--- src/rtl/ram_burst_engine_pkg.sv ---
// Shared definitions for the RAM burst engine: default widths,
// rw/op encodings and the sequencer state type.
package ram_burst_engine_pkg;

  localparam int ADDR_W_DEF     = 23;
  localparam int DATA_W_DEF     = 32;
  localparam int LEN_W_DEF      = 16;
  localparam int FIFO_DEPTH_DEF = 4;

  localparam logic RW_READ  = 1'b0;
  localparam logic RW_WRITE = 1'b1;

  localparam logic OP_READ = 1'b0;
  localparam logic OP_FILL = 1'b1;

  typedef enum logic [1:0] {
    ST_IDLE   = 2'd0,
    ST_READ   = 2'd1,
    ST_FILL   = 2'd2,
    ST_FINISH = 2'd3
  } state_t;

endpackage

--- src/rtl/ram_stream_fifo.sv ---
// Synchronous read-return FIFO (async reset). Ports: push/push_data in,
// pop/pop_data out (head word), count/empty/full status.
module ram_stream_fifo #(
  parameter int WIDTH = 32,
  parameter int DEPTH = 4
) (
  input  logic                     clk,
  input  logic                     rst,
  input  logic                     push,
  input  logic [WIDTH-1:0]         push_data,
  input  logic                     pop,
  output logic [WIDTH-1:0]         pop_data,
  output logic [$clog2(DEPTH):0]   count,
  output logic                     empty,
  output logic                     full
);

  localparam int PW = $clog2(DEPTH);
  localparam int CW = PW + 1;

  logic [WIDTH-1:0] mem [DEPTH];
  logic [PW-1:0]    wr_ptr;
  logic [PW-1:0]    rd_ptr;
  logic             do_push;
  logic             do_pop;

  assign empty    = (count == '0);
  assign full     = (count == CW'(DEPTH));
  assign do_push  = push && !full;
  assign do_pop   = pop && !empty;
  assign pop_data = mem[rd_ptr];

  always_ff @(posedge clk) begin
    if (do_push) begin
      mem[wr_ptr] <= push_data;
    end
  end

  // Pointers wrap naturally since DEPTH is a power of two.
  always_ff @(posedge clk or posedge rst) begin
    if (rst) begin
      wr_ptr <= '0;
      rd_ptr <= '0;
      count  <= '0;
    end else begin
      if (do_push) begin
        wr_ptr <= wr_ptr + PW'(1);
      end
      if (do_pop) begin
        rd_ptr <= rd_ptr + PW'(1);
      end
      count <= count + CW'(do_push) - CW'(do_pop);
    end
  end

endmodule

--- src/rtl/ram_burst_engine.sv ---
// Burst sequencer: accepts cmd (op/addr/len/data), issues RAM accesses
// (addr/rw/data_in/in_valid vs busy), streams reads out via dout ready/valid.
module ram_burst_engine
  import ram_burst_engine_pkg::*;
#(
  parameter int ADDR_W     = ADDR_W_DEF,
  parameter int DATA_W     = DATA_W_DEF,
  parameter int LEN_W      = LEN_W_DEF,
  parameter int FIFO_DEPTH = FIFO_DEPTH_DEF
) (
  input  logic              clk,
  input  logic              rst,
  input  logic              cmd_valid,
  output logic              cmd_ready,
  input  logic              cmd_op,
  input  logic [ADDR_W-1:0] cmd_addr,
  input  logic [LEN_W-1:0]  cmd_len,
  input  logic [DATA_W-1:0] cmd_data,
  output logic [ADDR_W-1:0] addr,
  output logic              rw,
  output logic [DATA_W-1:0] data_in,
  output logic              in_valid,
  input  logic              busy,
  input  logic [DATA_W-1:0] data_out,
  input  logic              out_valid,
  output logic [DATA_W-1:0] dout,
  output logic              dout_valid,
  input  logic              dout_ready,
  output logic              active,
  output logic              done
);

  localparam int CW = $clog2(FIFO_DEPTH) + 1;

  state_t            state;
  logic [ADDR_W-1:0] cur;
  logic [LEN_W-1:0]  remaining;
  logic [CW-1:0]     in_flight;

  logic [CW-1:0]     fifo_count;
  logic              fifo_empty;
  logic              fifo_full;
  logic [CW:0]       occupancy;
  logic              credit_ok;
  logic              rd_issue;
  logic              wr_issue;
  logic              ret;

  // Words already queued plus words still on their way back must
  // fit in the FIFO, so a read is only issued with a free slot.
  assign occupancy = {1'b0, fifo_count} + {1'b0, in_flight};
  assign credit_ok = !fifo_full
                  && (occupancy < (CW+1)'(FIFO_DEPTH));

  assign rd_issue = (state == ST_READ) && !busy
                 && (remaining != '0) && credit_ok;
  assign wr_issue = (state == ST_FILL) && !busy
                 && (remaining != '0);

  // Returns with nothing outstanding (stale after reset) are dropped.
  assign ret = out_valid && (in_flight != '0);

  assign in_valid  = rd_issue || wr_issue;
  assign addr      = cur;
  assign cmd_ready = (state == ST_IDLE);
  assign active    = (state != ST_IDLE);
  assign done      = (state == ST_FINISH);
  assign dout_valid = !fifo_empty;

  ram_stream_fifo #(
    .WIDTH (DATA_W),
    .DEPTH (FIFO_DEPTH)
  ) u_fifo (
    .clk       (clk),
    .rst       (rst),
    .push      (ret),
    .push_data (data_out),
    .pop       (dout_ready),
    .pop_data  (dout),
    .count     (fifo_count),
    .empty     (fifo_empty),
    .full      (fifo_full)
  );

  always_ff @(posedge clk or posedge rst) begin
    if (rst) begin
      state     <= ST_IDLE;
      cur       <= '0;
      remaining <= '0;
      in_flight <= '0;
      rw        <= RW_READ;
      data_in   <= '0;
    end else begin
      in_flight <= in_flight + CW'(rd_issue) - CW'(ret);
      unique case (state)
        ST_IDLE: begin
          if (cmd_valid) begin
            cur       <= cmd_addr;
            remaining <= cmd_len;
            data_in   <= cmd_data;
            rw        <= (cmd_op == OP_FILL) ? RW_WRITE : RW_READ;
            if (cmd_len == '0) begin
              state <= ST_FINISH;
            end else if (cmd_op == OP_FILL) begin
              state <= ST_FILL;
            end else begin
              state <= ST_READ;
            end
          end
        end
        ST_READ: begin
          if (rd_issue) begin
            cur       <= cur + ADDR_W'(1);
            remaining <= remaining - LEN_W'(1);
          end
          if ((remaining == '0) && (in_flight == '0)) begin
            state <= ST_FINISH;
          end
        end
        ST_FILL: begin
          if (wr_issue) begin
            cur       <= cur + ADDR_W'(1);
            remaining <= remaining - LEN_W'(1);
          end
          if (remaining == '0) begin
            state <= ST_FINISH;
          end
        end
        ST_FINISH: begin
          state <= ST_IDLE;
        end
        default: begin
          state <= ST_IDLE;
        end
      endcase
    end
  end

endmodule

--- config.mk ---
export PLATFORM = asap7
export DESIGN_NAME = ram_burst_engine
export DESIGN_NICKNAME = d
export VERILOG_FILES = /design/src/rtl/ram_burst_engine_pkg.sv /design/src/rtl/ram_stream_fifo.sv /design/src/rtl/ram_burst_engine.sv
export SDC_FILE = /design/constraint.sdc
export NUM_CORES = 1
export LEC_CHECK = 0
export BUFFER_PORTS_ARGS = -buffer_cell BUFx2_ASAP7_75t_R
export CAP_MARGIN = 20
export CORE_MARGIN = 1
export CORE_UTILIZATION = 57
export CORNER = BC
export DETAILED_ROUTE_END_ITERATION = 8
export GPL_TIMING_DRIVEN = 0
export PLACE_DENSITY = 0.82
export SKIP_CTS_REPAIR_TIMING = 1
export SYNTH_ARGS = -nofsm -noshare
export SYNTH_HDL_FRONTEND = slang
export SYNTH_SLANG_ARGS = --single-unit
--- constraint.sdc ---
# times in ps, capacitances in fF
create_clock -name clk -period 270 [get_ports clk]
set_input_delay 40.5 -clock clk [delete_from_list [all_inputs] [get_ports clk]]
set_output_delay 40.5 -clock clk [all_outputs]
set_load 5 [all_outputs]
==> results of run 1 <==
[placed cells by master, fill, tap and decap left out, drive strengths merged]
cell type  count
AO22           9
OR3           20
OA31           2
FA             2
NAND3          1
AO21         198
AOI21          3
INV          159
OR5           10
OR4            4
AOI211         2
AND3          15
OA21          34
BUF          544
OR2           48
NAND2         48
NOR2         170
AND4          12
DFFHQN       128
OAI22         11
OA211         34
DFFASRHQN     84
NOR3           2
OAI21         16
AND2          11
XOR2           1
AOI22         27
TIEHI         84
XNOR2          7
AO221          2
AO211          2
AO32          40
AND5           3
MAJ            1
OA22           1
[sequential cells by signal (all words and copies together), names as in the netlist]
signal	flops
u_fifo.wr_ptr	2
u_fifo.count	3
remaining	16
state	2
rw	1
addr	23
data_in	32
u_fifo.rd_ptr	2
u_fifo.mem	128
in_flight	3
[worst min-delay path, cell delays in order]
cell     delay, ps
BUFx2           10
BUFx2           14
AO221x1         18
OAI21x1          5
[metrics by stage]
step / cell area (sq um) / setup WS (ps)
detailed placement: 179 / 3.52
global placement: 178 / 4.94
global route: 202 / -43.2
floorplan: 160 / 21.2
CTS: 184 / -70.4
finish: 202 / -34.8
[worst min path at each step]
stage,from,end,slack (ps)
after floorplan,addr[20],addr[20],39
after global placement,addr[20],addr[20],40
after detailed placement,addr[20],addr[20],41
after CTS,cmd_addr[8],addr[8],-20
after global routing,cmd_op,state[0],0.6
final,cmd_op,state[0],4
[synth_stat cells (12+ instances only)]
cell type / count / area share
AND4x1: 12 / 0.0079
BUFx2: 84 / 0.039
OAI21x1: 16 / 0.012
NAND2x1: 48 / 0.027
OR2x2: 48 / 0.027
INVx1: 157 / 0.044
DFFASRHQNx1: 84 / 0.20
AO21x1: 198 / 0.11
OA211x2: 34 / 0.025
AND3x1: 15 / 0.0084
AOI22x1: 27 / 0.025
OR3x1: 20 / 0.011
AO32x1: 40 / 0.030
OA21x2: 34 / 0.022
DFFHQNx1: 128 / 0.24
NOR2x1: 170 / 0.095
[metal layers]
layer  track usage  up-vias  wire [um]
M3           0.239     1057       1930
M7               0        -          0
M4          0.0324      215        476
M2           0.284     7002       1290
M1               -     4977          -
M6               0        0          0
M5          0.0433        0        183
[area by class of cell]
| cell class | count | area (sq um) |
|---|---|---|
| fillers | 1267 | 65.1 |
| clock inverters | 2 | 0.131 |
| flip-flops and latches | 212 | 69.2 |
| multi-input cells | 736 | 73.1 |
| well taps | 120 | 3.50 |
| inverters | 157 | 6.90 |
| repair buffers | 416 | 31.8 |
| clock buffers | 38 | 5.37 |
| plain buffers | 90 | 8.14 |
| tie cells | 84 | 3.67 |
[kinds of logic (layout without fill, tap and decap cells)]
family / after synthesis / in the layout
AOI/OAI and AO/OA: 381 / 381
xor gates and xnor gates: 8 / 8
adders and majority gates: 3 / 3
buffers and inverters: 247 / 703
DFF: 212 / 212
other: 1 / 84
and+or+nand+nor: 344 / 344
[report_power, final]
| group | internal (W) | total, W | switching [W] |
|---|---|---|---|
| registers | 0.00227 | 0.00279 | 0.000522 |
| logic | 0.00232 | 0.00487 | 0.00256 |
| clock network | 0.000487 | 0.000902 | 0.000416 |
| total | 0.00507 | 0.00857 | 0.00349 |
==> impl_results.md, run 1 <==
* Wirelength per Cell at 2.09 um
* Mapped Cells at 1196
* CP endpoint kind: primary output
* Worst-path clk slew at 13 ps
* WS Path Type: reg -> out
* GPL Wtd Cong at 0.573
* Post-synthesis compound-gate area fraction at 0.257
* Vias in the first global route at 11300
* Post-synthesis adder-cell area fraction at 0.00346
* Via count at 13300
* Final WL at 3880 um
* FF-to-FF End: in_flight[2]
* Worst endpoint required time at 230 ps
* Slowest CP cell: DFFASRHQNx1
* Via-to-Cell Ratio at 7.14
* Post-synth top flop: DFFHQNx1
* Final hold slack at 3.92 ps
* Pleak at 111 nW
* Post-Layout Cell Count at 1855
* Initial DRT Pass Iterations at 4
* Worst-skew pair later-pin latency at 71 ps
* Placed cells at 1603
* Initial DRC count at 372
* CP max stage delay at 56 ps
* Area growth syn-to-layout at 29.3%
* R2r setup slk at 7 ps
* Drc violations at 0
* Unique masters post-synth at 39
* Largest net degree at the start of global routing at 36
* Clock Path Buffers at 3
* Final Max Tran Viols at 0
* WP buf/inv at 3
* Sequential-to-total area share from yosys stat at 0.443
* Critical Path Start: in_flight[1]
* Antenna viol nets, final at 0
* Worst path most repeated cell: BUFx6f
* Pwr Total at 0.00857 W
* Min-Delay Path Class: in -> reg
* RSZ-0062 raised after global routing: yes
* # clock sinks at 212
* Mapped Area at 156 sq um
* Share of cells above drive strength 1 at 0.399
* Yosys warns at 1
* Inserted Clock Buffers at 24
* Ys async rst share at 0.396
* Slew headroom at 0.746
* Setup TNS at -254 ps
* Simple-Gate Fraction of Synth Area at 0.199
* Yosys reg bits at 212
* Peak VDD IR at 0.0262 V
* Nets at 1833
* Worst-case reg-to-reg path depth at 10
* CTS tree: built
* Clk_skew at 4.92 ps
* CTS HTree Levels at 1
* Crit start category: flop
* Crit share post-route at 1.13
* Final hold viol count at 0
* First-pass GRT wire length at 5550 um
* CP Max Fanout at 6
* Violated checks: negative setup slack
* Max Cap Viol at 0
* WP data arrival at 264 ps
* Stages on the worst setup path at 7
* Die Width at 18.5 um
* Maximum clock rate at 3.28 GHz
* Grt ovf at 0
* GRT Overall Usage at 0.122
* Status: finished, violations left
* IO Pins at 203
* Main combinational cell family by area after synthesis: compound AO/OA/AOI/OAI gates
* Worst hold stages at 4
* Final setup fails at 30
* Die height at 18.5 um
* Worst Tran Pin Value at 81.4 ps
* Diode insertion count for antenna repair at 0
* Worst reg2reg startpoint: in_flight[1]
* Crit path cell chain: BUFx3 > NOR2x1 > OR5x1 > OR3x2 > BUFx6f > NAND2x2 > BUFx6f
* Syn avg cell area at 0.130 sq um
* Rows at 60
* CP endpoint: in_valid
* Cell family with most CP delay: simple AND/OR/NAND/NOR gates
* Fin worst setup slack at -34.8 ps
* Final critical-path required period at 305 ps
* Port-buffer cells at 202
* Initial Util at 0.585
* Pwr/cell area at 42500 mW/mm^2
* CTS root buf: BUFx4
* Die area at 344 sq um
* Xor and xnor area share after synthesis at 0.00823
* Final Core Density at 0.756
* Detail Placement HPWL at 2570 um
* Area of the core at 267 sq um
Power figures use the tool's default switching activity.
==> run 2, diff against run 1 <==
Settings changed: ABC_AREA set to 1, CORE_UTILIZATION 57 to 58, MAX_ROUTING_LAYER set to M5, PLACE_DENSITY 0.82 to 0.83.
==> run 2 against run 1 <==
Compared with the run above: the flow still finishes with violations (negative setup slack); global-route usage grew 3.0 points; critical path depth up 1; cell count decreased by 0.65%; largest cell class unchanged.
==> impl_results.md, run 2 <==
* WP buf/inv at 2 (-1)
* Worst path most repeated cell: NAND2x2
* CP endpoint kind: primary output
* Worst Tran Pin Value at 99.0 ps (+17.6 ps)
* Crit share post-route at 1.01 (-0.121)
* Mapped Cells at 1191 (-0.42%)
* Max reg flops at 128 (unchanged)
* Inserted Clock Buffers at 25 (+4.2%)
* CP Max Fanout at 3 (-3)
* Yosys reg bits at 212 (unchanged)
* Unique masters post-synth at 35 (-10%)
* WS Path Type: reg -> out
* Via-to-Cell Ratio at 6.87 (-3.8%)
* Yosys top cell area share at 0.237 (-0.00219)
* Pwr Total at 0.00885 W (+3.3%)
* Nets at 1816 (-0.93%)
* Peak VDD IR at 0.0243 V (-7.3%)
* Post-synth top flop: DFFHQNx1
* Rows at 60 (unchanged)
* Worst-case reg-to-reg path depth at 11 (+1)
* Via count at 12700 (-4.5%)
* Ys async rst share at 0.396 (unchanged)
* Most frequent cells in the layout: 415 x BUFx2, 246 x AO21x1, 166 x NAND2x1
* Clock Path Buffers at 3 (unchanged)
* Critical Path Start: remaining[1]
* Biggest register: u_fifo.mem
* Pleak at 111 nW (-0.48%)
* CP endpoint: in_valid
* CTS HTree Levels at 1 (unchanged)
* WP data arrival at 232 ps (-33 ps)
* Cell family with most CP delay: simple AND/OR/NAND/NOR gates
* Final hold viol count at 0 (unchanged)
* CP max stage delay at 50 ps (-6 ps)
* FF-to-FF End: state[0]
* Die Width at 18.5 um (-0.36%)
* GRT Overall Usage at 0.151 (+0.0297)
* Vias in the first global route at 10800 (-4.2%)
* Sequential-to-total area share from yosys stat at 0.439 (-0.00407)
* Slowest CP cell: DFFASRHQNx1
* Maximum clock rate at 3.67 GHz (+12%)
* Die area at 341 sq um (-0.72%)
* Worst-skew pair later-pin latency at 74 ps (+3 ps)
* Antenna viol nets, final at 0 (unchanged)
* Mapped Area at 157 sq um (+0.93%)
* CTS tree: built
* Violated checks: negative setup slack
* Largest net degree at the start of global routing at 35 (-2.8%)
* Syn avg cell area at 0.132 sq um (+1.3%)
* Crit path cell chain: AND2x4 > NAND2x2 > NOR2x2 > NAND2x2 > NOR2x1 > INVx2 > AO21x1 > BUFx3
* R2r setup slk at 9 ps (about the same)
* Status: finished, violations left
* RSZ-0062 raised after global routing: yes
* Pre-CTS WS at 15.7 ps (+12.1 ps)
* Crit start category: flop
* Initial DRC count at 220 (-41%)
* Final critical-path required period at 272 ps (-32.5 ps)
* Post-Layout Cell Count at 1843 (-0.65%)
* Diode insertion count for antenna repair at 0 (unchanged)
* IO Pins at 203 (unchanged)
* Drc violations at 0 (unchanged)
* Die height at 18.5 um (-0.36%)
* Stages on the worst setup path at 8 (+1)
* # clock sinks at 212 (unchanged)
* Most frequent cell after synthesis: AO21x1
* GPL Wtd Cong at 0.626 (+9.1%)
* Worst reg2reg startpoint: remaining[1]
* Max Cap Viol at 0 (unchanged)
* CTS root buf: BUFx4
* First-pass GRT wire length at 5300 um (-4.5%)
* Final Max Tran Viols at 0 (unchanged)
* Area growth syn-to-layout at 28.3%
* Pwr/cell area at 43800 mW/mm^2 (+3.1%)
* Port-buffer cells at 201 (-0.50%)
* Leading post-synthesis cells by instance count: 246 x AO21x1, 166 x NAND2x1, 128 x DFFHQNx1
* Initial DRT Pass Iterations at 4 (unchanged)
* Initial Util at 0.592 (+0.00735)
* Fin worst setup slack at -2.28 ps (+32.5 ps)
* Final WL at 3670 um (-5.5%)
* Slew headroom at 0.691 (-0.0550)
* Share of cells above drive strength 1 at 0.382 (-0.0170)
* Final setup fails at 3 (-90%)
* Leading area contributor after synthesis: DFFHQNx1
* Commonest non-fill, non-tap cell in the layout: BUFx2
* Detail Placement HPWL at 2450 um (-4.8%)
* Clk_skew at 5.67 ps (+0.754 ps)
* Worst endpoint required time at 230 ps (about the same)
* Wirelength per Cell at 1.99 um (-4.9%)
* Top cells by area, synth: DFFHQNx1 24%, DFFASRHQNx1 20%, AO21x1 14%, NAND2x1 9.2%, NOR2x1 5.5%
* Placed cells at 1597 (-0.37%)
* Yosys warns at 1 (unchanged)
* Area of the core at 266 sq um (-0.33%)
* Worst-path clk slew at 14 ps (about the same)
* Min-Delay Path Class: in -> reg
* Grt ovf at 0 (unchanged)
==> run 2: cell types whose count changed after synthesis, sizes merged, moves of 19 or more <==
cell and change:
AO21 +48, OR3 -19, OAI21 +36, INV -54
AND3 +27, AOI22 -19, AO32 -40, NAND2 +121
NOR2 -67, OR2 -41, AOI21 +25, OA21 +40
OA211 -33
==> run 2: layer usage <==
| metal | global-route usage | wire length (um) | vias up |
|---|---|---|---|
| M1 | - | - | 4858 |
| M2 | 0.281 | 1300 | 6758 |
| M3 | 0.234 | 1810 | 902 |
| M4 | 0.0266 | 434 | 143 |
| M5 | 0.0266 | 121 | 0 |
| M6 | - | 0 | 0 |
| M7 | - | 0 | - |
==> run 2: power by group <==
group / internal, W / total (W) / switching (W)
sequential: 0.00220 / 0.00261 / 0.000412
combinational: 0.00238 / 0.00528 / 0.00290
clock: 0.000516 / 0.000959 / 0.000442
total: 0.00509 / 0.00885 / 0.00376
==> run 2: area by class of cell <==
type	instances	area, sq um
Buffer	76	7.41
Clock buffer	36	5.41
Clock inverter	10	0.700
Fill cell	1250	63.9
Inverter	103	4.69
Multi-Input combinational cell	799	77.1
Sequential cell	212	69.2
Tap cell	120	3.50
Tie cell	84	3.67
Timing Repair Buffer	403	30.4
==> run 2: kinds of logic (layout without fill, tap and decap cells) <==
logic type,Yosys count,in the layout,synth area share
DFF,212,212,0.439
adders and majority gates,3,3,0.00343
xor gates and xnor gates,16,16,0.0163
AOI/OAI and AO/OA,412,412,0.255
other,1,84,0.000278
and+or+nand+nor,368,368,0.215
buffers and inverters,179,628,0.0709
==> run 2: worst min path at each step <==
| stage | from | to | slack [ps] | cells after the start |
|---|---|---|---|---|
| 3_5_place_dp | addr[3] | addr[3] | 42 | 1 |
| 5_1_grt | cmd_data[27] | data_in[27] | 0.06 | 4 |
| 6_report | cmd_valid | data_in[29] | 2 | 3 |
| 4_1_cts | cmd_addr[6] | addr[6] | -21 | 3 |
| 3_3_place_gp | addr[3] | addr[3] | 40 | 1 |
| 2_1_floorplan | addr[3] | addr[3] | 39 | 1 |
==> run 2: per-stage QoR <==
| stage | cell area (sq um) | utilization | hold slack, ps | setup TNS [ps] |
|---|---|---|---|---|
| after floorplan | 161 | - | 39.1 | 0 |
| after global placement | 179 | 0.674 | 40.4 | 0 |
| after detailed placement | 180 | 0.676 | 41.5 | 0 |
| after CTS | 186 | 0.699 | -21.1 | -641 |
| after global routing | 202 | 0.760 | 0.0605 | -211 |
| final | 202 | 0.760 | 2.40 | -3.48 |
==> run 2: worst min-delay path, cell delays in order <==
cell and delay [ps]:
BUFx2 16, NAND2x1 14, AO21x1 18
==> run 3, diff against run 2 <==
Settings changed: CORE_UTILIZATION 58 to 62, PLACE_DENSITY 0.83 to 0.88.
Clock period 270 ps to 340 ps, I/O delays scaled along.
==> run 3 against run 2 <==
Compared with the run above: the flow now finishes without violations; sequential power down 21%; worst hold slack worse by 0.76 ps; worst setup slack improved by 42 ps; clock skew up 0.79 ps; cell count fell by 6.3%; global-route usage rose by 1.0 points; clock power decreased by 14%; critical path type unchanged; highest routed layer unchanged.
==> impl_results.md, run 3 (synthesis gave the netlist of run 2 again) <==
* IO Pins at 203 (unchanged)
* Inserted Clock Buffers at 25 (unchanged)
* GPL Wtd Cong at 0.605 (-3.3%)
* Worst hold stages at 4 (+1)
* CTS HTree Levels at 1 (unchanged)
* Final WL at 3480 um (-5.1%)
* Die height at 17.9 um (-2.9%)
* Largest net degree at the start of global routing at 42 (+20%)
* Status: completed
* Crit start category: flop
* Final hold viol count at 0 (unchanged)
* Via count at 12000 (-5.0%)
* Initial DRC count at 214 (-2.7%)
* Diode insertion count for antenna repair at 0 (unchanged)
* Final hold slack at 1.64 ps (-0.756 ps)
* Crit share post-route at 0.884
* Worst reg2reg startpoint: addr[1]
* Final instance area at 193 sq um (-4.5%)
* Pleak at 105 nW (-5.7%)
* Setup TNS at 0 ps (+3.48 ps)
* CTS root buf: BUFx4
* Pwr/cell area at 35900 mW/mm^2 (-18%)
* Critical Path Start: u_fifo.rd_ptr[1]
* RSZ-0062 raised after global routing: no
* Worst endpoint required time at 289 ps (+59 ps)
* Wirelength per Cell at 2.01 um (+1.3%)
* Clock Path Buffers at 3 (unchanged)
* Final setup fails at 0 (-3)
* Initial DRT Pass Iterations at 4 (unchanged)
* Clk_skew at 6.46 ps (+0.785 ps)
* Share of cells above drive strength 1 at 0.339 (-0.0436)
* Area of the core at 249 sq um (-6.5%)
* Grt ovf at 0 (unchanged)
* WL M4 at 449 um (+3.5%)
* Peak VDD IR at 0.0173 V (-29%)
* Hold_sp: cmd_addr[18]
* Detail Placement HPWL at 2460 um (+0.60%)
* Final Max Tran Viols at 0 (unchanged)
* CP Max Fanout at 10 (+7)
* Via-to-Cell Ratio at 6.97 (+1.4%)
* Final critical-path required period at 301 ps
* Worst Tran Pin Value at 64.7 ps (-34.3 ps)
* Worst-case reg-to-reg path depth at 9 (-2)
* Routed wl M3 at 1690 um (-6.7%)
* R2r setup slk at 83 ps (+74 ps)
* Maximum clock rate at 3.33 GHz
* Min-Delay Path Class: in -> reg
* Drc violations at 0 (unchanged)
* CP endpoint kind: primary output
* # clock sinks at 212 (unchanged)
* Antenna viol nets, final at 0 (unchanged)
* Die Width at 17.9 um (-2.9%)
* Worst-path clk slew at 12 ps (-2 ps)
* CTS tree: built
* Rows at 58 (-3.3%)
* Max Cap Viol at 0 (unchanged)
* Slew headroom at 0.798 (+0.107)
* Initial Util at 0.633 (+0.0412)
* Die area at 322 sq um (-5.8%)
* Worst-skew pair later-pin latency at 74 ps (about the same)
* Area growth syn-to-layout at 22.6%
* Placed Area at 180 sq um (about the same)
* Max reg flops at 128 (unchanged)
* WP data arrival at 250 ps (+18 ps)
* WL M2 at 1210 um (-6.3%)
* Most frequent cells in the layout: 352 x BUFx2, 246 x AO21x1, 166 x NAND2x1
* Port-buffer cells at 201 (unchanged)
* Commonest non-fill, non-tap cell in the layout: BUFx2
* Vias in the first global route at 10900 (+0.24%)
* Nets at 1705 (-6.1%)
* Biggest register: u_fifo.mem
* WS Path Type: reg -> out
* First-pass GRT wire length at 5320 um (+0.34%)
* GRT Overall Usage at 0.161 (+0.0101)
-- run 3: cell types whose count changed in the layout (fill, tap and decap cells not counted) --
cell,before,now
INVx1,96,97
INVx2,9,6
BUFx3,48,8
BUFx2,415,352
BUFx6f,14,5
INVx3,6,3
BUFx8,22,23
BUFx4,3,6
BUFx12,2,4
INVx6,2,1
-- run 3: cell type report --
cell class / count / area (sq um)
Sequential cell: 212 / 69.2
Fill cell: 1171 / 55.6
Inverter: 103 / 4.59
Timing Repair Buffer: 292 / 21.8
Clock inverter: 4 / 0.335
Tie cell: 84 / 3.67
Multi-Input combinational cell: 799 / 77.1
Buffer: 76 / 6.59
Clock buffer: 41 / 6.42
Tap cell: 116 / 3.38
-- run 3: worst paths after layout --
path | to
max | dout[21]
min | addr[18]
max reg2reg | addr[15]
min reg2reg | addr[3]
max in group asynchronous | addr[8]
min in group asynchronous | data_in[22]
-- run 3: metal layers --
metal | global-route usage | up-vias | part of all wire
M7 | - | - | 0
M6 | - | 0 | 0
M5 | 0.0265 | 0 | 0.035
M4 | 0.0278 | 124 | 0.13
M1 | - | 4635 | -
M2 | 0.298 | 6395 | 0.35
M3 | 0.253 | 877 | 0.49
-- run 3: critical path: stages (launching register included) --
cell	delay, ps
DFFASRHQNx1	42
INVx1	11
BUFx2	24
BUFx2	28
AO21x1	21
AO21x1	18
NAND2x1	9
BUFx2	20
-- run 3: where the power goes --
group / switching [W] / internal (W) / total, W
clock network: 0.000346 / 0.000482 / 0.000829
logic: 0.00226 / 0.00176 / 0.00402
registers: 0.000327 / 0.00174 / 0.00207
total: 0.00293 / 0.00399 / 0.00692
-- run 3: through the flow --
stage | instances | utilization | power (W) | setup slack (ps)
2_1_floorplan | 1274 | - | 0.00541 | 85.0
3_3_place_gp | 1591 | 0.720 | 0.00602 | 76.1
3_5_place_dp | 1593 | 0.723 | 0.00607 | 87.0
4_1_cts | 1638 | 0.750 | 0.00689 | 39.3
5_1_grt | 1727 | 0.776 | 0.00713 | 28.4
6_report | 1727 | 0.776 | 0.00692 | 39.3
